## config.mk

```make
export PLATFORM = asap7
export DESIGN_NAME = led_breath_pwm
export DESIGN_NICKNAME = d
export VERILOG_FILES = /design/src/rtl/led_pkg.sv /design/src/rtl/led_pwm_core.sv /design/src/rtl/led_breath_pwm.sv
export SDC_FILE = /design/constraint.sdc
export NUM_CORES = 1
export LEC_CHECK = 0
export ABC_CLOCK_PERIOD_IN_PS = 450
export BUFFER_PORTS_ARGS = -buffer_cell BUFx2_ASAP7_75t_R
export CAP_MARGIN = 20
export CORE_UTILIZATION = 45
export CORNER = BC
export CTS_CLUSTER_DIAMETER = 30
export DETAILED_ROUTE_END_ITERATION = 12
export PLACE_DENSITY = 0.68
export SLEW_MARGIN = 40
export SYNTH_ARGS = -nofsm -noshare
export SYNTH_HDL_FRONTEND = slang
export SYNTH_SLANG_ARGS = --single-unit
```

## constraint.sdc

```tcl
# times in ps, capacitances in fF
create_clock -name clk -period 450 [get_ports clk]
set_clock_uncertainty 15 [all_clocks]
set_input_delay 90 -clock clk [delete_from_list [all_inputs] [get_ports clk]]
set_output_delay 90 -clock clk [all_outputs]
set_load 3 [all_outputs]
```

## src/rtl/led_pkg.sv

```systemverilog
// Shared LED constants and the breathing-FSM state type.
package led_pkg;

    typedef enum logic [1:0] {
        OFF       = 2'd0,
        RAMP_UP   = 2'd1,
        ON        = 2'd2,
        RAMP_DOWN = 2'd3
    } breath_state_t;

    // Board clock shared with the blinker; 1953 cycles per step gives ~10 ms for a full fade.
    localparam int unsigned LED_CLK_HZ       = 32'd50_000_000;
    localparam int unsigned DEF_PWM_BITS     = 32'd8;
    localparam int unsigned DEF_STEP_DIV     = 32'd1953;

endpackage

```

## src/rtl/led_pwm_core.sv

```systemverilog
// Free-running PWM counter with compare and true-100% override, registered output.
module led_pwm_core #(
    parameter int unsigned PWM_BITS = 8
) (
    input  logic                clk,
    input  logic                rst_n,
    input  logic [PWM_BITS-1:0] duty,
    output logic                pwm_out
);

    localparam logic [PWM_BITS-1:0] MAX = {PWM_BITS{1'b1}};

    logic [PWM_BITS-1:0] pwm_cnt_r;
    logic                pwm_out_r;
    logic                pwm_nxt_s;

    // Compare against the free-running counter; full scale holds the pin high.
    always_comb begin
        pwm_nxt_s = 1'b0;
        if (duty == MAX) begin
            pwm_nxt_s = 1'b1;
        end else begin
            pwm_nxt_s = (pwm_cnt_r < duty);
        end
    end

    // Counter and registered pin drive.
    always_ff @(posedge clk or negedge rst_n) begin
        if (!rst_n) begin
            pwm_cnt_r <= {PWM_BITS{1'b0}};
            pwm_out_r <= 1'b0;
        end else begin
            pwm_cnt_r <= pwm_cnt_r + PWM_BITS'(1);
            pwm_out_r <= pwm_nxt_s;
        end
    end

    assign pwm_out = pwm_out_r;

endmodule

```

## src/rtl/led_breath_pwm.sv

```systemverilog
// LED breathing driver: ramps brightness toward led_req and drives a PWM pin.
// Optional build macro LED_BREATH_GAMMA_EN adds a squared-brightness stage.
module led_breath_pwm
    import led_pkg::*;
#(
    parameter int unsigned PWM_BITS = DEF_PWM_BITS,
    parameter int unsigned STEP_DIV = DEF_STEP_DIV
) (
    input  logic                clk,
    input  logic                rst_n,
    input  logic                en,
    input  logic                led_req,
    output logic                led_pwm,
    output logic [PWM_BITS-1:0] level,
    output logic                busy
);

    localparam logic [PWM_BITS-1:0] MAX       = {PWM_BITS{1'b1}};
    localparam int unsigned         CNT_W     = (STEP_DIV > 32'd1) ? $clog2(STEP_DIV) : 32'd1;
    localparam logic [CNT_W-1:0]    STEP_LAST = CNT_W'(STEP_DIV - 32'd1);

    breath_state_t       state_r, state_nxt_s;
    logic [PWM_BITS-1:0] level_r, level_nxt_s;
    logic [CNT_W-1:0]    step_cnt_r, step_nxt_s;
    logic                busy_r;
    logic                tick_s;
    logic [PWM_BITS-1:0] duty_s;

    assign tick_s = (step_cnt_r == STEP_LAST);

    // Next state, level and step counter; a direction change beats a same-cycle tick.
    always_comb begin
        state_nxt_s = state_r;
        level_nxt_s = level_r;
        step_nxt_s  = step_cnt_r;
        if (!en) begin
            state_nxt_s = OFF;
            level_nxt_s = {PWM_BITS{1'b0}};
            step_nxt_s  = {CNT_W{1'b0}};
        end else begin
            case (state_r)
                OFF: begin
                    if (led_req) begin
                        state_nxt_s = RAMP_UP;
                        step_nxt_s  = {CNT_W{1'b0}};
                    end else begin
                        step_nxt_s  = {CNT_W{1'b0}};
                    end
                end
                RAMP_UP: begin
                    if (!led_req) begin
                        state_nxt_s = RAMP_DOWN;
                        step_nxt_s  = {CNT_W{1'b0}};
                    end else if (tick_s) begin
                        step_nxt_s = {CNT_W{1'b0}};
                        if (level_r >= (MAX - PWM_BITS'(1))) begin
                            level_nxt_s = MAX;
                            state_nxt_s = ON;
                        end else begin
                            level_nxt_s = level_r + PWM_BITS'(1);
                        end
                    end else begin
                        step_nxt_s = step_cnt_r + CNT_W'(1);
                    end
                end
                ON: begin
                    if (!led_req) begin
                        state_nxt_s = RAMP_DOWN;
                        step_nxt_s  = {CNT_W{1'b0}};
                    end else begin
                        step_nxt_s  = {CNT_W{1'b0}};
                    end
                end
                RAMP_DOWN: begin
                    if (led_req) begin
                        state_nxt_s = RAMP_UP;
                        step_nxt_s  = {CNT_W{1'b0}};
                    end else if (tick_s) begin
                        step_nxt_s = {CNT_W{1'b0}};
                        if (level_r <= PWM_BITS'(1)) begin
                            level_nxt_s = {PWM_BITS{1'b0}};
                            state_nxt_s = OFF;
                        end else begin
                            level_nxt_s = level_r - PWM_BITS'(1);
                        end
                    end else begin
                        step_nxt_s = step_cnt_r + CNT_W'(1);
                    end
                end
                default: begin
                    state_nxt_s = OFF;
                    level_nxt_s = {PWM_BITS{1'b0}};
                    step_nxt_s  = {CNT_W{1'b0}};
                end
            endcase
        end
    end

    // State, level, divider and busy registers.
    always_ff @(posedge clk or negedge rst_n) begin
        if (!rst_n) begin
            state_r    <= OFF;
            level_r    <= {PWM_BITS{1'b0}};
            step_cnt_r <= {CNT_W{1'b0}};
            busy_r     <= 1'b0;
        end else begin
            state_r    <= state_nxt_s;
            level_r    <= level_nxt_s;
            step_cnt_r <= step_nxt_s;
            busy_r     <= (state_nxt_s == RAMP_UP) || (state_nxt_s == RAMP_DOWN);
        end
    end

`ifdef LED_BREATH_GAMMA_EN
    logic [2*PWM_BITS-1:0] sq_s;
    logic [PWM_BITS-1:0]   gduty_s;
    logic [PWM_BITS-1:0]   gduty_r;

    // Squared brightness; full scale is pinned so ON stays a true 100%.
    always_comb begin
        sq_s = (2*PWM_BITS)'(level_r) * (2*PWM_BITS)'(level_r);
        if (level_r == MAX) begin
            gduty_s = MAX;
        end else begin
            gduty_s = sq_s[2*PWM_BITS-1:PWM_BITS];
        end
    end

    // Gamma pipeline register.
    always_ff @(posedge clk or negedge rst_n) begin
        if (!rst_n) begin
            gduty_r <= {PWM_BITS{1'b0}};
        end else begin
            gduty_r <= en ? gduty_s : {PWM_BITS{1'b0}};
        end
    end

    // en gates duty directly so the pin goes dark one cycle after en drops.
    assign duty_s = en ? gduty_r : {PWM_BITS{1'b0}};
`else
    assign duty_s = en ? level_r : {PWM_BITS{1'b0}};
`endif

    led_pwm_core #(
        .PWM_BITS (PWM_BITS)
    ) u_core (
        .clk     (clk),
        .rst_n   (rst_n),
        .duty    (duty_s),
        .pwm_out (led_pwm)
    );

    assign level = level_r;
    assign busy  = busy_r;

endmodule

```

== Word-level counts from Yosys, hierarchy flattened ==
Cells that the tools add are included.
Cells by class
  eq/ne operators: 12
  $add $sub $neg: 4
  muxes and demuxes: 25
  $lt $le $gt $ge: 3
  reduce and logical (&&, ||, !) cells: 4
Operators with widths (number)
  $mux W8: 8
  $mux W11: 4
  $pmux W11 S3: 1
  $mux W2: 9
  $add A8 B1 Y8 const B: 2
  $pmux W8 S2: 1
  $ne A3 B3 Y1 const B: 4
  $add A11 B1 Y11 const B: 1
  $eq A11 B11 Y1 const B: 1
  $eq A8 B8 Y1 const B: 1
  $ge A8 B8 Y1 const B: 1
  $le A8 B1 Y1 const B: 1
  $lt A8 B8 Y1: 1
  $pmux W2 S4: 1
  $sub A8 B1 Y8 const B: 1
  $eq A2 B2 Y1 const B: 3
  $reduce_and A5 Y1: 1
  $eq A2 B1 Y1 const B: 2
  $ne A3 B1 Y1 const B: 1
  $logic_not A2 Y1: 1
  $reduce_or A2 Y1: 1
  $logic_or A1 B1 Y1: 1
  $mux W1: 1
Word-level totals
  word-level logic and storage cells: 54
  flip-flop bits (word level): 31

== Logic depth before layout (Yosys ltp) ==
Gate-level depths: netlist of the first run.
  word-level depth: 8
  depth in mapped cells: 6
  mapped depth without buffers: 5

== Hierarchy ==
From an unflattened synthesis of the first run, not the netlist that was laid out.
Second synthesis, totals
  cell total of the unflattened synthesis: 211
  area, all modules: 29.481 µm²
By module, submodules not included
  led_breath_pwm: sequential area each 7.961 µm², cells each 164, times used 1, area each 21.739 µm²
  led_pwm_core: sequential area each 3.412 µm², cells each 47, times used 1, area each 7.742 µm²

== Worst setup path before layout of the first run ==
No wires, ideal clock.
  kind: in2reg
  start point: in en
  end point: reg level_r[0] (netlist: level[0])
  required time: 419.4 ps
  stages: 6
  setup slack: 218.5 ps
  arrival time: 201.0 ps
  buffers on the path: 2
  cell sequence: BUFx2 INVx1 OR3x1 OR3x1 BUFx2 OAI22x1
Between the ends
  word-level cells in the longest chain between the ends: 2
  elaborated cells on any way between the ends: 7
RTL lines
  from (decl): line led_breath_pwm.sv:11  | input logic en,
  $ne A3 B1 Y1 (no line) / $ne A3 B3 Y1 (equally long branches)
  $reduce_and A5 Y1 (no line)
  to (signal assigned): line led_breath_pwm.sv:103  | level_r <= {PWM_BITS{1'b0}};
  to (signal assigned): line led_breath_pwm.sv:108  | level_r <= level_nxt_s;
  to (decl): line led_breath_pwm.sv:23  | logic [PWM_BITS-1:0] level_r, level_nxt_s;
Several ways; a longest one is shown, not always the timed one.
A chain may end at the register's enable or synchronous reset.

== Worst setup path in the final report of the first run ==
  start point: reg level_r[4] (netlist: level[4])
  end point: out level[4]
RTL lines
  to (decl): line led_breath_pwm.sv:14  | output logic [PWM_BITS-1:0] level,
No word-level cell between the ends.

==> run metrics, run 1 <==
outcome=finished clean; unrepaired setup endpoints after global routing=no; Primary FF master, synth=DFFASRHQNx1; Final GP Congestion=0.539; global-route wire length before repair=823 um; final worst setup slack=186 ps; Crit-path slowest cell=DFFASRHQNx1; Max Cap Viol=0; die outline height=9.95 um; DR iter-0 viols=33; Critical R2R Launch=level[1]; Ys Warns=1; dpl ws=202 ps; hold path endpoint=u_core.pwm_cnt_r[0]; Pre-Repair DR Iteration Count=3; Area growth syn-to-layout=13.3%; CTS root buf=BUFx2; critical path launch point type=flop; pin count of the biggest net entering global routing=31; Critical path buffers and inverters=2; initial core utilization=0.460; later-pin clock latency in the skew report=37 ps; relative slew slack=0.686; drt drc=0; flops & latches, synth=30; drt wl/cell=1.66 um; Synth top area share=0.400; TritonCTS Sinks=30; Total Wirelength=491 um; Final setup viols=0; Worst-path clk slew=22 ps; pwr dens=4700 nW/um^2; DR vias/cell=6.76; R2R Path End=level[3]; Cell variety after synth=33; # rows=29; die width=9.95 um; GRT Overall Usage=0.0641; R2R setup slack=206 ps; TritonCTS clock tree=done; r2r worst-path depth=5; setup bufs post-CTS=0; # hold bufs at CTS=0; Worst Path Required=345 ps; CTS resizes=0; area of the mapped netlist=28.4 sq um; average size of a mapped cell=0.143 sq um; PortBufs=13; CP Max Fanout=11; hold depth=0; Largest stage delay, worst path=71 ps; fmax=3.78 GHz; Fin Setup TNS=0 ps; sequential share of the synthesized area=0.400; layout cell share with drive strength beyond 1=0.287; leading area contributor after synthesis=DFFASRHQNx1; Post-DP HPWL=352 um; Final min period=264 ps; ys async rst share=1.00; Slew Viols, Final=0; crit-path cells=INVx1 -> BUFx2; Num CTS Buffers=5; WS Path Type=reg2out; Cells after Synth=199; worst hold path class=reg2reg; Max IR drop VDD=0.00134 V; origin of the worst min-delay path=u_core.pwm_cnt_r[0]; vias post-DR=1994; Final Hold Viols=0; Pleak=16.0 nW; crit-path leading delay family=flip-flops; critical path capture point type=primary output; nets=240; H-tree depth=2; largest cells by area after synthesis=DFFASRHQNx1 (40%), XOR2x2 (4.5%), AND3x1 (4.3%); area of the die=98.9 sq um; core footprint=61.7 sq um; critical path arrival=159 ps; Final period util=0.588; post-route ant nets=0; vias in the first global route=1744; CTS Buffer Depth=2; Worst Tran Pin Value=100 ps; GR Overflow Total=0; diode count=0; I/O Pins=14
sequential cells by signal, summed over array words and instances, names as in the netlist:
| register | cells |
|---|---|
| level | 8 |
| u_core.pwm_out | 1 |
| u_core.pwm_cnt_r | 8 |
| step_cnt_r | 11 |
| state_r | 2 |
kinds of logic (layout without fill, tap and decap cells):
family | after synthesis | in the layout | share of synthesized area
flip-flops | 30 | 30 | 0.400
AO/OA/AOI/OAI | 46 | 46 | 0.202
XOR/XNOR | 11 | 11 | 0.0621
buffers and inverters | 28 | 37 | 0.0590
other | 1 | 30 | 0.00154
AND/OR/NAND/NOR | 83 | 83 | 0.276
how the worst max path moves through the flow:
| stage | start | to | slack (ps) | cells past startpoint |
|---|---|---|---|---|
| 2_1_floorplan | en | level[0] | 218 | 6 |
| 3_3_place_gp | led_req | level[1] | 204 | 5 |
| 3_5_place_dp | led_req | level[6] | 202 | 5 |
| 4_1_cts | level[0] | level[0] | 185 | 2 |
| 5_1_grt | level[4] | level[4] | 179 | 2 |
| 6_report | level[4] | level[4] | 186 | 2 |
cells in the final DEF (no fill, tap or decap), types with 4 or more instances in the layout:
cell         count
DFFASRHQNx1     30
TIEHIx1         30
BUFx2           19
INVx1           16
OR3x1           14
NAND2x1         14
AND3x1          14
OR2x2            9
XOR2x2           8
OA211x2          8
OAI22x1          8
AND2x2           7
AO21x1           7
NOR2x1           6
OR5x1            5
OAI21x1          4
OR4x1            4
AO22x1           4
AOI21x1          4
layout make-up:
type,instances,area [sq um]
tie cells,30,1.31
fillers,346,29.5
flip-flops and latches,30,11.4
well taps,58,1.69
clock buffers,8,0.846
multi-input cells,140,15.3
repair buffers,13,0.948
inverters,16,0.700
through the flow:
step | instances | power, mW | hold WS (ps) | cell area (sq um) | utilization
2_1_floorplan | 228 | 0.0724 | 25.3 | 29.7 | -
3_3_place_gp | 287 | 0.0759 | 28.7 | 31.3 | 0.508
3_5_place_dp | 287 | 0.0759 | 29.1 | 31.3 | 0.508
4_1_cts | 295 | 0.153 | 26.4 | 32.2 | 0.521
5_1_grt | 295 | 0.156 | 27.7 | 32.2 | 0.521
6_report | 295 | 0.151 | 26.6 | 32.2 | 0.521
power by group:
part / internal (mW) / total (mW) / switching [mW]
combinational: 0.00400 / 0.0133 / 0.00926
sequential: 0.0593 / 0.0608 / 0.00151
clock: 0.0426 / 0.0774 / 0.0348
total: 0.106 / 0.151 / 0.0455
Yosys cell counts (all sizes together) (4+ instances only):
cell       instances
DFFASRHQN         30
INV               16
NAND2             15
AND3              14
OR3               14
BUF               12
OR2                9
OA211              8
OAI22              8
XOR2               8
AND2               7
AO21               7
NOR2               6
OR4                6
AND4               5
OR5                5
AO22               4
AOI21              4
OAI21              4
metal layers:
layer	wire, um	up-vias	global-route usage
M1	-	757	-
M2	198	1127	0.147
M3	244	95	0.127
M4	33	15	0.0186
M5	15	0	0.0203
M6	0	0	0
M7	0	-	0
Power figures use the tool's default switching activity.
==> run 2, diff against run 1 <==
ABC_CLOCK_PERIOD_IN_PS = 265   (was 450)
clock period = 265 ps   (was 450 ps; I/O delays follow)
==> run metrics, run 2 (synthesized netlist as in run 1, its figures left out) <==
critical path capture point type=flop; PortBufs=13; outcome=finished clean; CTS root buf=BUFx2; critical path arrival=238 ps; Final Hold Viols=0; Final period util=0.864; DR vias/cell=6.94; crit-path cells=OR5x1 -> OR4x1 -> OR2x2 -> XOR2x2 -> AND2x2; Final setup viols=0; Finished Layout Cells=299; Final min period=229 ps; TritonCTS Sinks=30; vias in the first global route=1849; M4 wire len=45 um; Largest stage delay, worst path=56 ps; Seq. cell area=11.4 sq um; CTS resizes=0; Pleak=16.4 nW; WS Path Type=reg2reg; post-route ant nets=0; Fin Setup TNS=0 ps; pin count of the biggest net entering global routing=31; relative slew slack=0.687; drt wl/cell=1.75 um; setup bufs post-CTS=0; r2r worst-path depth=5; I/O Pins=14; Worst-path clk slew=19 ps; R2R Path End=step_cnt_r[10]; Slew Viols, Final=0; CTS Buffer Depth=2; Final Hold Slack=15.4 ps; vias post-DR=2075; Max Cap Viol=0; Largest register FFs=11; Worst Path Required=274 ps; fmax=4.37 GHz; GRT Overall Usage=0.0673; footprint of the multi-input gates=15.3 sq um; Critical R2R Launch=step_cnt_r[1]; fin area=32.3 sq um; leading cell types in the layout, fill and taps excluded=DFFASRHQNx1 (30), TIEHIx1 (30), BUFx2 (20), INVx1 (16); pwr dens=6700 nW/um^2; Post-DP Area=31.8 sq um; layout cell share with drive strength beyond 1=0.299; TritonCTS clock tree=done; M3 wire length=272 um; R2R setup slack=36 ps; Worst Tran Pin Value=100 ps; die outline height=9.95 um; Max IR drop VDD=0.00162 V; fill cell count=331; Num CTS Buffers=5; Placed Instances=292; # hold bufs at CTS=0; initial core utilization=0.460; global-route wire length before repair=858 um; Pre-Repair DR Iteration Count=4; Post-DP HPWL=372 um; Area growth syn-to-layout=13.6%; nets=245; M2 WL=191 um; area of the die=98.9 sq um; Final GP Congestion=0.552; die width=9.95 um; core footprint=61.7 sq um; diode count=0; DR iter-0 viols=20; critical path launch point type=flop; worst hold path class=in2async; later-pin clock latency in the skew report=36 ps; Total Wirelength=524 um; CP Max Fanout=5; drt drc=0; GR Overflow Total=0; Largest Register=step_cnt_r; Crit-path slowest cell=DFFASRHQNx1; # rows=29; H-tree depth=2; unrepaired setup endpoints after global routing=no
run 2: cell count changes in the layout (fill, tap and decap cells not counted):
cell,previous run,this run
BUFx8,1,0
BUFx2,19,20
BUFx3,0,5
BUFx12,1,0
run 2: worst max path at each step:
stage | startpoint | to | depth (start not counted)
floorplan | step_cnt_r[1] | step_cnt_r[10] | 5
detailed placement | step_cnt_r[1] | step_cnt_r[10] | 5
global route | step_cnt_r[0] | step_cnt_r[10] | 5
CTS | step_cnt_r[1] | step_cnt_r[10] | 5
global placement | step_cnt_r[1] | step_cnt_r[10] | 5
finish | step_cnt_r[1] | step_cnt_r[10] | 5
run 2: report_power, final:
part / total (mW) / internal, mW / switching, mW
sequential: 0.103 / 0.101 / 0.00252
combinational: 0.0227 / 0.00679 / 0.0159
clock: 0.0906 / 0.0350 / 0.0556
run 2: layout make-up:
| type | count | share of cell area |
|---|---|---|
| tie cells | 30 | 0.0406 |
| repair buffers | 18 | 0.0429 |
| clock buffers | 7 | 0.0158 |
| flip-flops and latches | 30 | 0.352 |
| well taps | 58 | 0.0524 |
| multi-input cells | 140 | 0.474 |
| inverters | 16 | 0.0217 |
run 2: layer usage:
layer,global-route usage,part of all wire
M2,0.146,0.36
M3,0.141,0.52
M4,0.0190,0.086
M5,0.0207,0.027
M6,0,0
M7,0,0
run 2: worst max-delay path, delay by kind of cell, from the launching register on:
kind	cells	cell delay (ps)
AND/OR/NAND/NOR	4	121
flip-flops	1	56
XOR/XNOR	1	24
run 2: through the flow:
step	utilization	total power, mW	setup slack (ps)
2_1_floorplan	-	0.123	46.5
3_3_place_gp	0.515	0.129	42.7
3_5_place_dp	0.515	0.129	38.2
4_1_cts	0.523	0.218	36.0
5_1_grt	0.523	0.225	30.5
6_report	0.523	0.216	35.9
